## src/rtl/branch_outcome_tracker_if.sv

```systemverilog
// branch_outcome_tracker_if: predictor/resolve/update signal bundle for branch_outcome_tracker.
// Stats signals exist only when BOT_STATS_EN is defined.
interface branch_outcome_tracker_if #(parameter int PTR_W = 2);
  logic pred_valid;
  logic pred_taken;
  logic pred_ready;
  logic resolve_valid;
  logic resolve_taken;
  logic upd_result;
  logic upd_taken;
  logic mispredict;
  logic [PTR_W:0] count;
  logic err_overflow;
  logic err_underflow;
`ifdef BOT_STATS_EN
  logic [15:0] stat_resolved;
  logic [15:0] stat_mispred;
  modport master (
    output pred_valid, pred_taken, resolve_valid, resolve_taken,
    input pred_ready, upd_result, upd_taken, mispredict, count, err_overflow, err_underflow,
    input stat_resolved, stat_mispred
  );
  modport slave (
    input pred_valid, pred_taken, resolve_valid, resolve_taken,
    output pred_ready, upd_result, upd_taken, mispredict, count, err_overflow, err_underflow,
    output stat_resolved, stat_mispred
  );
`else
  modport master (
    output pred_valid, pred_taken, resolve_valid, resolve_taken,
    input pred_ready, upd_result, upd_taken, mispredict, count, err_overflow, err_underflow
  );
  modport slave (
    input pred_valid, pred_taken, resolve_valid, resolve_taken,
    output pred_ready, upd_result, upd_taken, mispredict, count, err_overflow, err_underflow
  );
`endif
endinterface

```

## src/rtl/branch_outcome_tracker.sv

```systemverilog
// branch_outcome_tracker: in-order queue of predictions that drives predictor counter updates
// and flushes wrong-path entries on mispredict; optional BOT_STATS_EN adds saturating counters.
module branch_outcome_tracker #(
  parameter int DEPTH = 4,
  parameter int PTR_W = 2
) (
  input logic clk,
  input logic rst_n,
  branch_outcome_tracker_if.slave bus
);
  localparam logic [PTR_W:0] FULL = (PTR_W+1)'(DEPTH);
  logic [DEPTH-1:0] mem;
  logic [PTR_W-1:0] wr_ptr, rd_ptr;
  logic full, empty, pop, mis, push, ovf, unf;
  always_comb begin
    full = bus.count == FULL;
    empty = bus.count == '0;
    pop = bus.resolve_valid & ~empty;
    mis = pop & (mem[rd_ptr] != bus.resolve_taken);
    // a mispredicting pop discards any same-cycle push as wrong-path
    push = bus.pred_valid & (~full | pop) & ~mis;
    ovf = bus.pred_valid & full & ~pop;
    unf = bus.resolve_valid & empty;
  end
  assign bus.pred_ready = ~full;
  always_ff @(posedge clk)
    if (push) mem[wr_ptr] <= bus.pred_taken;
  always_ff @(posedge clk) begin
    if (!rst_n) begin
      wr_ptr <= '0;
      rd_ptr <= '0;
      bus.count <= '0;
      bus.upd_result <= 1'b0;
      bus.upd_taken <= 1'b0;
      bus.mispredict <= 1'b0;
      bus.err_overflow <= 1'b0;
      bus.err_underflow <= 1'b0;
    end else begin
      wr_ptr <= push ? wr_ptr + 1'b1 : wr_ptr;
      rd_ptr <= mis ? wr_ptr : pop ? rd_ptr + 1'b1 : rd_ptr;
      bus.count <= mis ? '0 : bus.count + {{PTR_W{1'b0}}, push} - {{PTR_W{1'b0}}, pop};
      bus.upd_result <= pop;
      bus.upd_taken <= pop ? bus.resolve_taken : bus.upd_taken;
      bus.mispredict <= mis;
      bus.err_overflow <= bus.err_overflow | ovf;
      bus.err_underflow <= bus.err_underflow | unf;
    end
  end
`ifdef BOT_STATS_EN
  always_ff @(posedge clk) begin
    if (!rst_n) begin
      bus.stat_resolved <= '0;
      bus.stat_mispred <= '0;
    end else begin
      bus.stat_resolved <= (pop && bus.stat_resolved != 16'hFFFF) ? bus.stat_resolved + 16'd1 : bus.stat_resolved;
      bus.stat_mispred <= (mis && bus.stat_mispred != 16'hFFFF) ? bus.stat_mispred + 16'd1 : bus.stat_mispred;
    end
  end
`endif
endmodule
```

## src/flat_wrapper.sv

```systemverilog
// flat-port wrapper written by rule: the top's interface ports become plain ports
module branch_outcome_tracker_flat 
#(
  parameter int DEPTH = 4,
  parameter int PTR_W = 2
)
  (clk, rst_n, bus_pred_valid, bus_pred_taken, bus_resolve_valid, bus_resolve_taken, bus_pred_ready, bus_upd_result, bus_upd_taken, bus_mispredict, bus_count, bus_err_overflow, bus_err_underflow);
  branch_outcome_tracker_if #(.PTR_W(PTR_W)) bus_i ();
  input logic clk;
  input logic rst_n;
  input wire logic [$bits(bus_i.pred_valid)-1:0] bus_pred_valid;
  input wire logic [$bits(bus_i.pred_taken)-1:0] bus_pred_taken;
  input wire logic [$bits(bus_i.resolve_valid)-1:0] bus_resolve_valid;
  input wire logic [$bits(bus_i.resolve_taken)-1:0] bus_resolve_taken;
  output wire logic [$bits(bus_i.pred_ready)-1:0] bus_pred_ready;
  output wire logic [$bits(bus_i.upd_result)-1:0] bus_upd_result;
  output wire logic [$bits(bus_i.upd_taken)-1:0] bus_upd_taken;
  output wire logic [$bits(bus_i.mispredict)-1:0] bus_mispredict;
  output wire logic [$bits(bus_i.count)-1:0] bus_count;
  output wire logic [$bits(bus_i.err_overflow)-1:0] bus_err_overflow;
  output wire logic [$bits(bus_i.err_underflow)-1:0] bus_err_underflow;
  assign bus_i.pred_valid = bus_pred_valid;
  assign bus_i.pred_taken = bus_pred_taken;
  assign bus_i.resolve_valid = bus_resolve_valid;
  assign bus_i.resolve_taken = bus_resolve_taken;
  assign bus_pred_ready = bus_i.pred_ready;
  assign bus_upd_result = bus_i.upd_result;
  assign bus_upd_taken = bus_i.upd_taken;
  assign bus_mispredict = bus_i.mispredict;
  assign bus_count = bus_i.count;
  assign bus_err_overflow = bus_i.err_overflow;
  assign bus_err_underflow = bus_i.err_underflow;
  branch_outcome_tracker #(.DEPTH(DEPTH), .PTR_W(PTR_W)) u_core (.clk(clk), .rst_n(rst_n), .bus(bus_i));
endmodule
```

## config.mk

```make
export PLATFORM = ihp-sg13g2
export DESIGN_NAME = branch_outcome_tracker_flat
export DESIGN_NICKNAME = d
export VERILOG_FILES = /design/src/rtl/branch_outcome_tracker_if.sv /design/src/rtl/branch_outcome_tracker.sv /design/src/flat_wrapper.sv
export SDC_FILE = /design/constraint.sdc
export NUM_CORES = 1
export LEC_CHECK = 0
export ABC_AREA = 1
export CORE_AREA = 18 18 81 84
export CTS_CLUSTER_SIZE = 7
export DETAILED_ROUTE_END_ITERATION = 10
export DIE_AREA = 0 0 99 102
export DONT_BUFFER_PORTS = 1
export PLACE_DENSITY = 0.61
export SLEW_MARGIN = 30
export SYNTH_ARGS = -nofsm -noshare
export SYNTH_HDL_FRONTEND = slang
export SYNTH_SLANG_ARGS = --single-unit
export TNS_END_PERCENT = 100
```

## constraint.sdc

```tcl
create_clock -name clk -period 1 [get_ports clk]
set_input_delay 0 -clock clk [delete_from_list [all_inputs] [get_ports clk]]
set_output_delay 0 -clock clk [all_outputs]
set_load 0.01 [all_outputs]
```

==> out/results.ini, run 1 <==
[synth]
postSynthAreaPerCell_um2 = 14.8
synth_sequential_area_ratio = 0.514
synth_seq_cells = 16
synth_area_leaders = dfrbpq_1 51%, nand2_1 6.7%, nand3_1 5.4%, nor2_1 5.2%, o21ai_1 4.8%
synth-warning-count = 1
netlist-cell-type-count = 21
yosysTopAreaCell = dfrbpq_1
post-synth-top-count-cell = dfrbpq_1
syn-cell-area_um2 = 1520
netlist_instances = 103
synth_top_area_share = 0.514
dominantRegCellSynth = dfrbpq_1
synthTopCellsByCount = 16 x dfrbpq_1, 14 x nand2_1, 13 x inv_1, 11 x nor2_1, 9 x nand3_1

[setup_path]
critPathMaxFanout = 5
critical_path_class = flip-flop to flip-flop
worst_ep_required_time_ns = 1.07
worst-endpoint-arrival_ns = 1.20
cp-start-kind = flip-flop
reg2reg_depth = 12
worstSetupEndpointType = flip-flop
critical_path.startpoint = u_core.rd_ptr[0]
critical_r2r_launch = u_core.rd_ptr[0]
worstSetupEndpoint = u_core.mem[3]
r2r_setup_slack_ns = -0.13
crit-reg2reg-capture = u_core.mem[3]

[die]
die-area_um2 = 10100
start_util = 0.380
die_w_um = 99
ios = 15
floorplan.tapcells = 0
placeableCoreArea_um2 = 4010
placementRows = 17
die_h_um = 102

[place]
globalplace.congestion = 0.453
port_buffers = 0
dp_hpwl_mm = 2.10

[timing]
fin_ws_ns = -0.130
finalWorstPathRequiredPeriod_ns = 1.13
timing.clock.skew_ns = 0.00604
maxSlewViolCount = 0
timing.slew.headroom = 0.934
fmax_ghz = 0.885
pins_over_their_fanout_limit = 0
count_of_final_setup_violators = 12
final_min_period_over_clock_period = 1.13
final.hold.worst_slack_ns = 0.0232
hold_viol = 0
tightest_pin_transition_ns = 0.167
grt_setup_unrepaired = true

[clocking]
worst_skew_pair.late_latency_ns = 0.19
clock-sinks = 16
clockRootBuffer = buf_2
clk_path_buf_depth = 2
cts.clk_slew.worst_paths_ns = 0.05
cts_inserted_buffers = 5
tritoncts_clock_tree = built
cts-htree-levels = 2

[grt]
wire_length_of_the_first_global_routing_pass_mm = 4.92
antenna_found_initial = 0
pin_count_of_the_biggest_net_entering_global_routing = 8
gr-usage-all-layers = 0.0467
vias_in_the_first_global_route = 818
globalRouteOverflowTotal = 0

[power]
totalPowerFinal_mw = 2.34
vdd_drop_max_uv = 6000
cellLeakagePower_nw = 126
pwr_density_nw_per_um2 = 1120

[cells_and_area]
nNetsFinal = 172
insertedDiodeCount = 0
multiInputGateArea_um2 = 653
fill_cells = 246
layout.area.seq_um2 = 789
syn_to_final_growth_pct = 36.7
final_layout_size_suffix_gt1_frac = 0.205

[route]
drc = 0
detail_route.wirelength.metal2_mm = 1.74
drt-vias-per-instance = 4.82
detailedRoute.firstPassIterationCount = 4
dr_wl_metal3_mm = 1.12
final_antenna_net_count = 0
routed-wl-metal4_um = 105
detail_route.iter0.violations = 46
dr_total_vias = 800
routedWlPerCell_um = 17.9
drt_wl_total_mm = 2.96

[min_path]
min-delay-path-class = input port to flip-flop

[outcome]
violations = setup timing
run_status = complete, but fails checks

[run]
maxCapViolCount = 0

==> state kept, by name, summed over array words and instances, names as in the netlist <==
register,count
u_core.mem,4
u_core.bus.count,3
u_core.rd_ptr,2
u_core.wr_ptr,2
u_core.bus.err_overflow,1
u_core.bus.err_underflow,1
u_core.bus.mispredict,1
u_core.bus.upd_result,1
u_core.bus.upd_taken,1
==> metrics by stage <==
step	utilization	cell area, um^2	cells	TNS [ns]	setup slack (ns)
after floorplan	-	1640	118	-0.000772	-0.000772
after global placement	0.451	1810	141	-0.260	-0.0720
after detailed placement	0.451	1810	141	-0.641	-0.105
after CTS	0.517	2070	166	-0.733	-0.105
after global routing	0.519	2080	166	-2.25	-0.225
final	0.519	2080	166	-1.00	-0.130
==> layout by cell type, fill, tap and decap left out, drive strengths merged <==
master | netlist | routed
nor2b | 4 | 4
nor3 | 2 | 2
a21oi | 6 | 6
dfrbpq | 16 | 16
dlygate4sd3 | 0 | 5
xnor2 | 1 | 1
nor2 | 16 | 16
o21ai | 8 | 8
inv | 18 | 18
nand2 | 17 | 17
nand2b | 1 | 1
nand3 | 9 | 9
tiehi | 1 | 16
buf | 0 | 43
xor2 | 1 | 1
nand4 | 2 | 2
a221oi | 1 | 1
==> routing by layer <==
layer   share of wire  global-route usage  vias to the layer above
Metal5              0                   0                        -
Metal4          0.035                   0                        0
Metal3           0.38              0.0635                       22
Metal2           0.59               0.130                      327
Metal1              -                   -                      451
==> critical path: stages, from the launching register on <==
cell	delay (ns)
dfrbpq_2	0.23
inv_4	0.03
nand2_2	0.03
nand3_1	0.11
nand2_1	0.07
nand2_2	0.05
nand3_1	0.09
nand2_2	0.09
nor2_2	0.09
inv_2	0.05
nor2_2	0.07
nand2_1	0.06
o21ai_1	0.04
==> power by group <==
| part | switching (mW) | internal [mW] |
|---|---|---|
| combinational | 0.446 | 0.379 |
| clock | 0.148 | 0.121 |
| sequential | 0.103 | 1.14 |
==> final cells by class <==
cell class | count | area share
inverters | 18 | 0.0575
flip-flops and latches | 16 | 0.379
repair buffers | 41 | 0.166
multi-input cells | 68 | 0.314
clock buffers | 7 | 0.0287
tie cells | 16 | 0.0557
==> timing repair <==
item	4_1_cts	5_1_grt
setup endpoints to repair	10	12
hold buffers	5	0
pin swaps	7	5
gates resized for setup	7	4
endpoints found under the hold margin	7	0
setup buffers	13	2
==> kinds of logic after synthesis <==
kind of cell / synth area share
AND/OR/NAND/NOR: 0.288
other: 0.00476
XOR/XNOR: 0.0190
buffers and inverters: 0.0774
flip-flops: 0.514
AO/OA/AOI/OAI: 0.0964
==> worst min-delay path by stage <==
stage	from	endpoint	cells past startpoint
detailed placement	rst_n	u_core.bus.upd_taken	2
CTS	rst_n	u_core.wr_ptr[0]	2
floorplan	rst_n	u_core.bus.upd_taken	2
finish	rst_n	u_core.wr_ptr[0]	2
global route	rst_n	u_core.wr_ptr[0]	2
global placement	rst_n	u_core.bus.upd_taken	2
Power figures use the tool's default switching activity.
==> run 2: changes to the inputs <==
--- a/config.mk
+++ b/config.mk
@@ -6,12 +6,15 @@
 export NUM_CORES = 1
 export LEC_CHECK = 0
 export ABC_AREA = 1
+export CELL_PAD_IN_SITES_DETAIL_PLACEMENT = 1
+export CELL_PAD_IN_SITES_GLOBAL_PLACEMENT = 1
 export CORE_AREA = 18 18 81 84
 export CTS_CLUSTER_SIZE = 7
 export DETAILED_ROUTE_END_ITERATION = 10
 export DIE_AREA = 0 0 99 102
 export DONT_BUFFER_PORTS = 1
-export PLACE_DENSITY = 0.61
+export GPL_TIMING_DRIVEN = 1
+export PLACE_DENSITY = 0.74
 export SLEW_MARGIN = 30
 export SYNTH_ARGS = -nofsm -noshare
 export SYNTH_HDL_FRONTEND = slang
==> run 2 against run 1 <==
Compared with the run above:
- the flow still finishes with violations (setup timing)
- count of clock-buffer cells in the layout unchanged
- total power grew 3.1%
- setup slack worse by 0.0089 ns
- non-clock buffer count down 2
- combinational power rose by 8.5%
- critical path depth decreased by 3
- final area up 1.6%
- die area stayed put
- final cell count shrank 1.2%
- wire length is 12% higher
- global-route usage grew 0.62 points
- critical path type unchanged
==> out/results.ini, run 2 (synthesized netlist as in run 1, its figures left out) <==
[outcome]
run_status = complete, but fails checks
violations = setup timing

[route]
drt-vias-per-instance = 4.99
highest-signal-layer = Metal4
detail_route.iter0.violations = 32
drc = 0
drt_wl_total_mm = 3.32
dr_total_vias = 819
dr_wl_metal3_mm = 1.31
detail_route.wirelength.metal2_mm = 1.96
final_antenna_net_count = 0
routedWlPerCell_um = 20.3
detailedRoute.firstPassIterationCount = 2
routed-wl-metal4_um = 49

[clocking]
clock-sinks = 16
cts-htree-levels = 2
clockRootBuffer = buf_2
cts_inserted_buffers = 5
worst_skew_pair.late_latency_ns = 0.19
clk_path_buf_depth = 2
cts.clk_slew.worst_paths_ns = 0.05
tritoncts_clock_tree = built

[power]
combinational_group_share_of_total_power = 0.371
internal_power_mw = 1.67
vdd_drop_max_uv = 6790
cellLeakagePower_nw = 109
share_seq_of_total_power = 0.516
totalPowerFinal_mw = 2.41
switching_power_mw = 0.740
pwr-share-clk = 0.113
pwr_density_nw_per_um2 = 1140
power.switching_fraction = 0.307

[timing]
count_of_final_setup_violators = 12
timing.slew.headroom = 0.930
final_min_period_over_clock_period = 1.14
hold_viol = 0
fin_tns_setup_ns = -1.19
fmax_ghz = 0.878
finalWorstPathRequiredPeriod_ns = 1.14
fin_ws_ns = -0.139
grt_setup_unrepaired = true
timing.clock.skew_ns = 0.00729
maxSlewViolCount = 0
tightest_pin_transition_ns = 0.176
pins_over_their_fanout_limit = 0

[setup_path]
cpPeakStageDelay_ns = 0.24
worstSetupEndpointType = flip-flop
critical_path_class = flip-flop to flip-flop
worst_ep_required_time_ns = 1.06
worst-endpoint-arrival_ns = 1.20
cp_cell_sequence = inv_4 > nand2_2 > nand3_1 > nand3_1 > nand3_1 > buf_2 > buf_2 > buf_8 > nor2_2
crit_path_top_delay_cell = dfrbpq_2
most_common_cell_on_crit_path = nand3_1
cp-start-kind = flip-flop
critPathMaxFanout = 5

[grt]
globalRouteOverflowTotal = 0
wire_length_of_the_first_global_routing_pass_mm = 5.62
pin_count_of_the_biggest_net_entering_global_routing = 8
gr-usage-all-layers = 0.0529
antenna_found_initial = 0
vias_in_the_first_global_route = 921

[cells_and_area]
largest_register_ffs = 4
layout.cells.most_common_list = 33 x buf_1, 16 x tiehi, 12 x inv_1, 12 x dfrbpq_1, 11 x nand2_2
final_common_cell = buf_1
insertedDiodeCount = 0
fin_cells = 164
biggestRegsByFlops = u_core.mem x4, u_core.bus.count x3
syn_to_final_growth_pct = 38.8
largest_register = u_core.mem
nNetsFinal = 170
layout.core_utilization = 0.528
final_layout_size_suffix_gt1_frac = 0.262

[die]
placeableCoreArea_um2 = 4010
die_h_um = 102
placementRows = 17
ios = 15
die_w_um = 99
die-area_um2 = 10100
start_util = 0.380
floorplan.tapcells = 0

[place]
dp_hpwl_mm = 2.40
dp.cells = 146
pre_cts_slack_ns = -0.108
port_buffers = 0
globalplace.congestion = 0.471

[min_path]
min-delay-path-class = input port to flip-flop

[run]
maxCapViolCount = 0

-- run 2: critical path, delay by kind of cell (launching register included) --
kind / cells / cell delay, ns
buf+inv: 4 / 0.34
flops: 1 / 0.24
simple gates: 5 / 0.44
-- run 2: area by class of cell --
type | instances | area, um^2
clock buffers | 7 | 59.9
fillers | 300 | 1890
inverters | 18 | 123
multi-input cells | 68 | 677
flip-flops and latches | 16 | 791
tie cells | 16 | 116
repair buffers | 39 | 348
-- run 2: stage by stage --
| step | hold slack, ns | cell area, um^2 |
|---|---|---|
| after detailed placement | 0.0972 | 1840 |
| after floorplan | 0.0871 | 1640 |
| after global routing | 0.0252 | 2120 |
| final | 0.0376 | 2120 |
| after global placement | 0.0940 | 1840 |
| after CTS | 0.0247 | 2060 |
-- run 2: path summary, 6_finish.rpt --
path                             from                        to  slack, ns  cells past startpoint
min                             rst_n  u_core.bus.err_underflow       0.04                      2
min reg2reg  u_core.bus.err_underflow  u_core.bus.err_underflow       0.33                      2
max reg2reg          u_core.rd_ptr[0]     u_core.bus.mispredict      -0.14                      9
max                  u_core.rd_ptr[0]     u_core.bus.mispredict      -0.14                      9
-- run 2: power by group through the flow --
stage	sequential [mW]	clock, mW	combinational [mW]
2_1_floorplan	1.25	0	0.439
3_3_place_gp	1.25	0	0.681
3_5_place_dp	1.25	0	0.720
4_1_cts	1.24	0.280	0.810
5_1_grt	1.26	0.318	1.00
6_report	1.24	0.274	0.894
-- run 2: repair_timing --
action,CTS,global route
hold buffers,5,0
setup buffers,8,2
resized for setup,8,14
pin swaps,3,4
endpoints found under the setup margin,12,12
hold endpoints to repair,7,0
-- run 2: routing by layer --
metal | up-vias | GRT usage
Metal1 | 447 | -
Metal2 | 365 | 0.141
Metal3 | 7 | 0.0766
Metal4 | 0 | 0.000470
Metal5 | - | 0
==> run 3: changes to the inputs <==
--- a/config.mk
+++ b/config.mk
@@ -8,10 +8,10 @@
 export ABC_AREA = 1
 export CELL_PAD_IN_SITES_DETAIL_PLACEMENT = 1
 export CELL_PAD_IN_SITES_GLOBAL_PLACEMENT = 1
-export CORE_AREA = 18 18 81 84
+export CORE_AREA = 35 35 98 101
 export CTS_CLUSTER_SIZE = 7
 export DETAILED_ROUTE_END_ITERATION = 10
-export DIE_AREA = 0 0 99 102
+export DIE_AREA = 0 0 133 136
 export DONT_BUFFER_PORTS = 1
 export GPL_TIMING_DRIVEN = 1
 export PLACE_DENSITY = 0.74
==> run 3 against run 2 <==
Compared with the run above:
- setup slack got worse by 0.038 ns
- count of clock-buffer cells in the layout did not move
- largest power group unchanged
- total power fell by 0.57%
- final area rose by 0.34%
- highest routed layer unchanged
- utilization rose by 3.1 points
- global-route usage fell by 2.3 points
- fmax fell by 3.2%
- the flow still finishes with violations (setup timing)
- die area rose by 79%
- combinational power fell by 2%
- flip-flop and latch count did not move
==> out/results.ini, run 3 (synthesized netlist as in run 1, its figures left out) <==
[place]
dp.cells = 143
globalplace.congestion = 0.482
dp_hpwl_mm = 2.90
placed_cell_area_um2 = 1820
pre_cts_slack_ns = -0.175
port_buffers = 0

[clocking]
clockRootBuffer = buf_2
cts-htree-levels = 2
cts.clk_slew.worst_paths_ns = 0.05
clock-sinks = 16
tritoncts_clock_tree = built
clk_path_buf_depth = 2
cts_inserted_buffers = 5
worst_skew_pair.late_latency_ns = 0.19

[cells_and_area]
syn_to_final_growth_pct = 39.3
biggestRegsByFlops = u_core.mem x4, u_core.bus.count x3
final_design_area_no_fill_um2 = 2120
nNetsFinal = 169
multiInputGateArea_um2 = 671
layout.area.seq_um2 = 793
fin_cells = 163
largest_register = u_core.mem
largest_register_ffs = 4
layout.cells.most_common_list = 30 x buf_1, 16 x tiehi, 12 x inv_1
insertedDiodeCount = 0
final_common_cell = buf_1
final_layout_size_suffix_gt1_frac = 0.264
fill_cells = 283

[route]
drc = 0
dr_wl_metal3_mm = 1.50
detail_route.wirelength.metal2_mm = 2.13
detail_route.iter0.violations = 34
routed-wl-metal4_um = 76
drt-vias-per-instance = 5.13
routedWlPerCell_um = 22.7
final_antenna_net_count = 0
dr_total_vias = 836
drt_wl_total_mm = 3.71
detailedRoute.firstPassIterationCount = 4

[die]
start_util = 0.401
floorplan.tapcells = 0
die-area_um2 = 18100
die_w_um = 133
placementRows = 16
ios = 15
placeableCoreArea_um2 = 3800
die_h_um = 136

[power]
cellLeakagePower_nw = 97.1
pwr_density_nw_per_um2 = 1130
vdd_drop_max_uv = 6500

[timing]
timing.slew.headroom = 0.930
grt_setup_unrepaired = true
fin_tns_setup_ns = -1.54
fin_ws_ns = -0.177
timing.clock.skew_ns = 0.00567
finalWorstPathRequiredPeriod_ns = 1.18
tightest_pin_transition_ns = 0.175
pins_over_their_fanout_limit = 0
final_min_period_over_clock_period = 1.18
hold_viol = 0
fmax_ghz = 0.850
maxSlewViolCount = 0
count_of_final_setup_violators = 11

[grt]
globalRouteOverflowTotal = 0
antenna_found_initial = 0
gr-usage-all-layers = 0.0303
pin_count_of_the_biggest_net_entering_global_routing = 6
vias_in_the_first_global_route = 909
wire_length_of_the_first_global_routing_pass_mm = 5.95

[min_path]
cell_depth_of_the_worst_hold_path = 4
min-delay-path-class = input port to flip-flop

[outcome]
violations = setup timing
run_status = complete, but fails checks

[setup_path]
worst-endpoint-arrival_ns = 1.25
critPathMaxFanout = 5
critical_r2r_launch = u_core.rd_ptr[0]
crit-reg2reg-capture = u_core.bus.count[1]
r2r_setup_slack_ns = -0.18
cp-start-kind = flip-flop
reg2reg_depth = 11
worst_ep_required_time_ns = 1.08
worstSetupEndpointType = flip-flop
critical_path_class = flip-flop to flip-flop
worstSetupEndpoint = u_core.bus.count[1]
critical_path.startpoint = u_core.rd_ptr[0]

[run]
maxCapViolCount = 0

## run 3: changes by cell type in the layout (fill, tap and decap cells not counted)
cell / change
dfrbpq_2: +1
nor3_1: -1
buf_2: +1
nand2_1: +2
nor3_2: +1
inv_4: -1
dlygate4sd3_1: +1
a21oi_1: +1
dfrbpq_1: -1
inv_8: +1
a21oi_2: -1
buf_1: -3
nand2_2: -2
## run 3: how the worst min path moves through the flow
stage,from,slack (ns),endpoint
2_1_floorplan,rst_n,0.09,u_core.bus.upd_taken
3_3_place_gp,rst_n,0.09,u_core.bus.upd_taken
3_5_place_dp,rst_n,0.1,u_core.bus.upd_taken
4_1_cts,bus_resolve_taken,0.06,u_core.rd_ptr[0]
5_1_grt,bus_resolve_taken,0.07,u_core.rd_ptr[0]
6_report,bus_resolve_taken,0.08,u_core.rd_ptr[0]
## run 3: worst max-delay path, cell delays in order (launching register included)
cell and delay [ns]:
dfrbpq_2 0.24, inv_4 0.04, nand2_2 0.03, nand3_1 0.10
nand3_1 0.08, nand3_1 0.17, nand2_2 0.09, buf_8 0.09
buf_1 0.07, nor2b_2 0.04, nor2_1 0.08, nor2_1 0.04
## run 3: metrics by stage
| step | util | total power, mW | hold slack, ns |
|---|---|---|---|
| 6_report | 0.558 | 2.40 | 0.0799 |
| 2_1_floorplan | - | 1.68 | 0.0871 |
| 5_1_grt | 0.558 | 2.55 | 0.0704 |
| 4_1_cts | 0.543 | 2.34 | 0.0556 |
| 3_5_place_dp | 0.479 | 1.99 | 0.0993 |
| 3_3_place_gp | 0.479 | 1.94 | 0.0946 |
## run 3: area by class of cell
class                           instances  area share
Timing Repair Buffer                   38       0.166
Multi-Input combinational cell         68       0.316
Inverter                               18      0.0615
Sequential cell                        16       0.374
Clock buffer                            7      0.0282
Tie cell                               16      0.0547
## run 3: report_power, final
group          switching, mW  internal [mW]
clock                  0.147          0.121
combinational          0.485          0.396
sequential             0.103           1.15
total                  0.734           1.66
## run 3: repair_timing
action	in CTS	in global routing
hold buffers	6	0
pin swaps	10	11
gates resized for setup	9	13
endpoints found under the setup margin	11	12
endpoints found under the hold margin	8	0
gates cloned	0	0
setup buffers	7	1
## run 3: layer usage
metal	up-vias	share of wire	global-route usage
Metal4	0	0.021	0
Metal3	14	0.41	0.0444
Metal1	445	-	-
Metal2	377	0.57	0.0811
Metal5	-	0	0
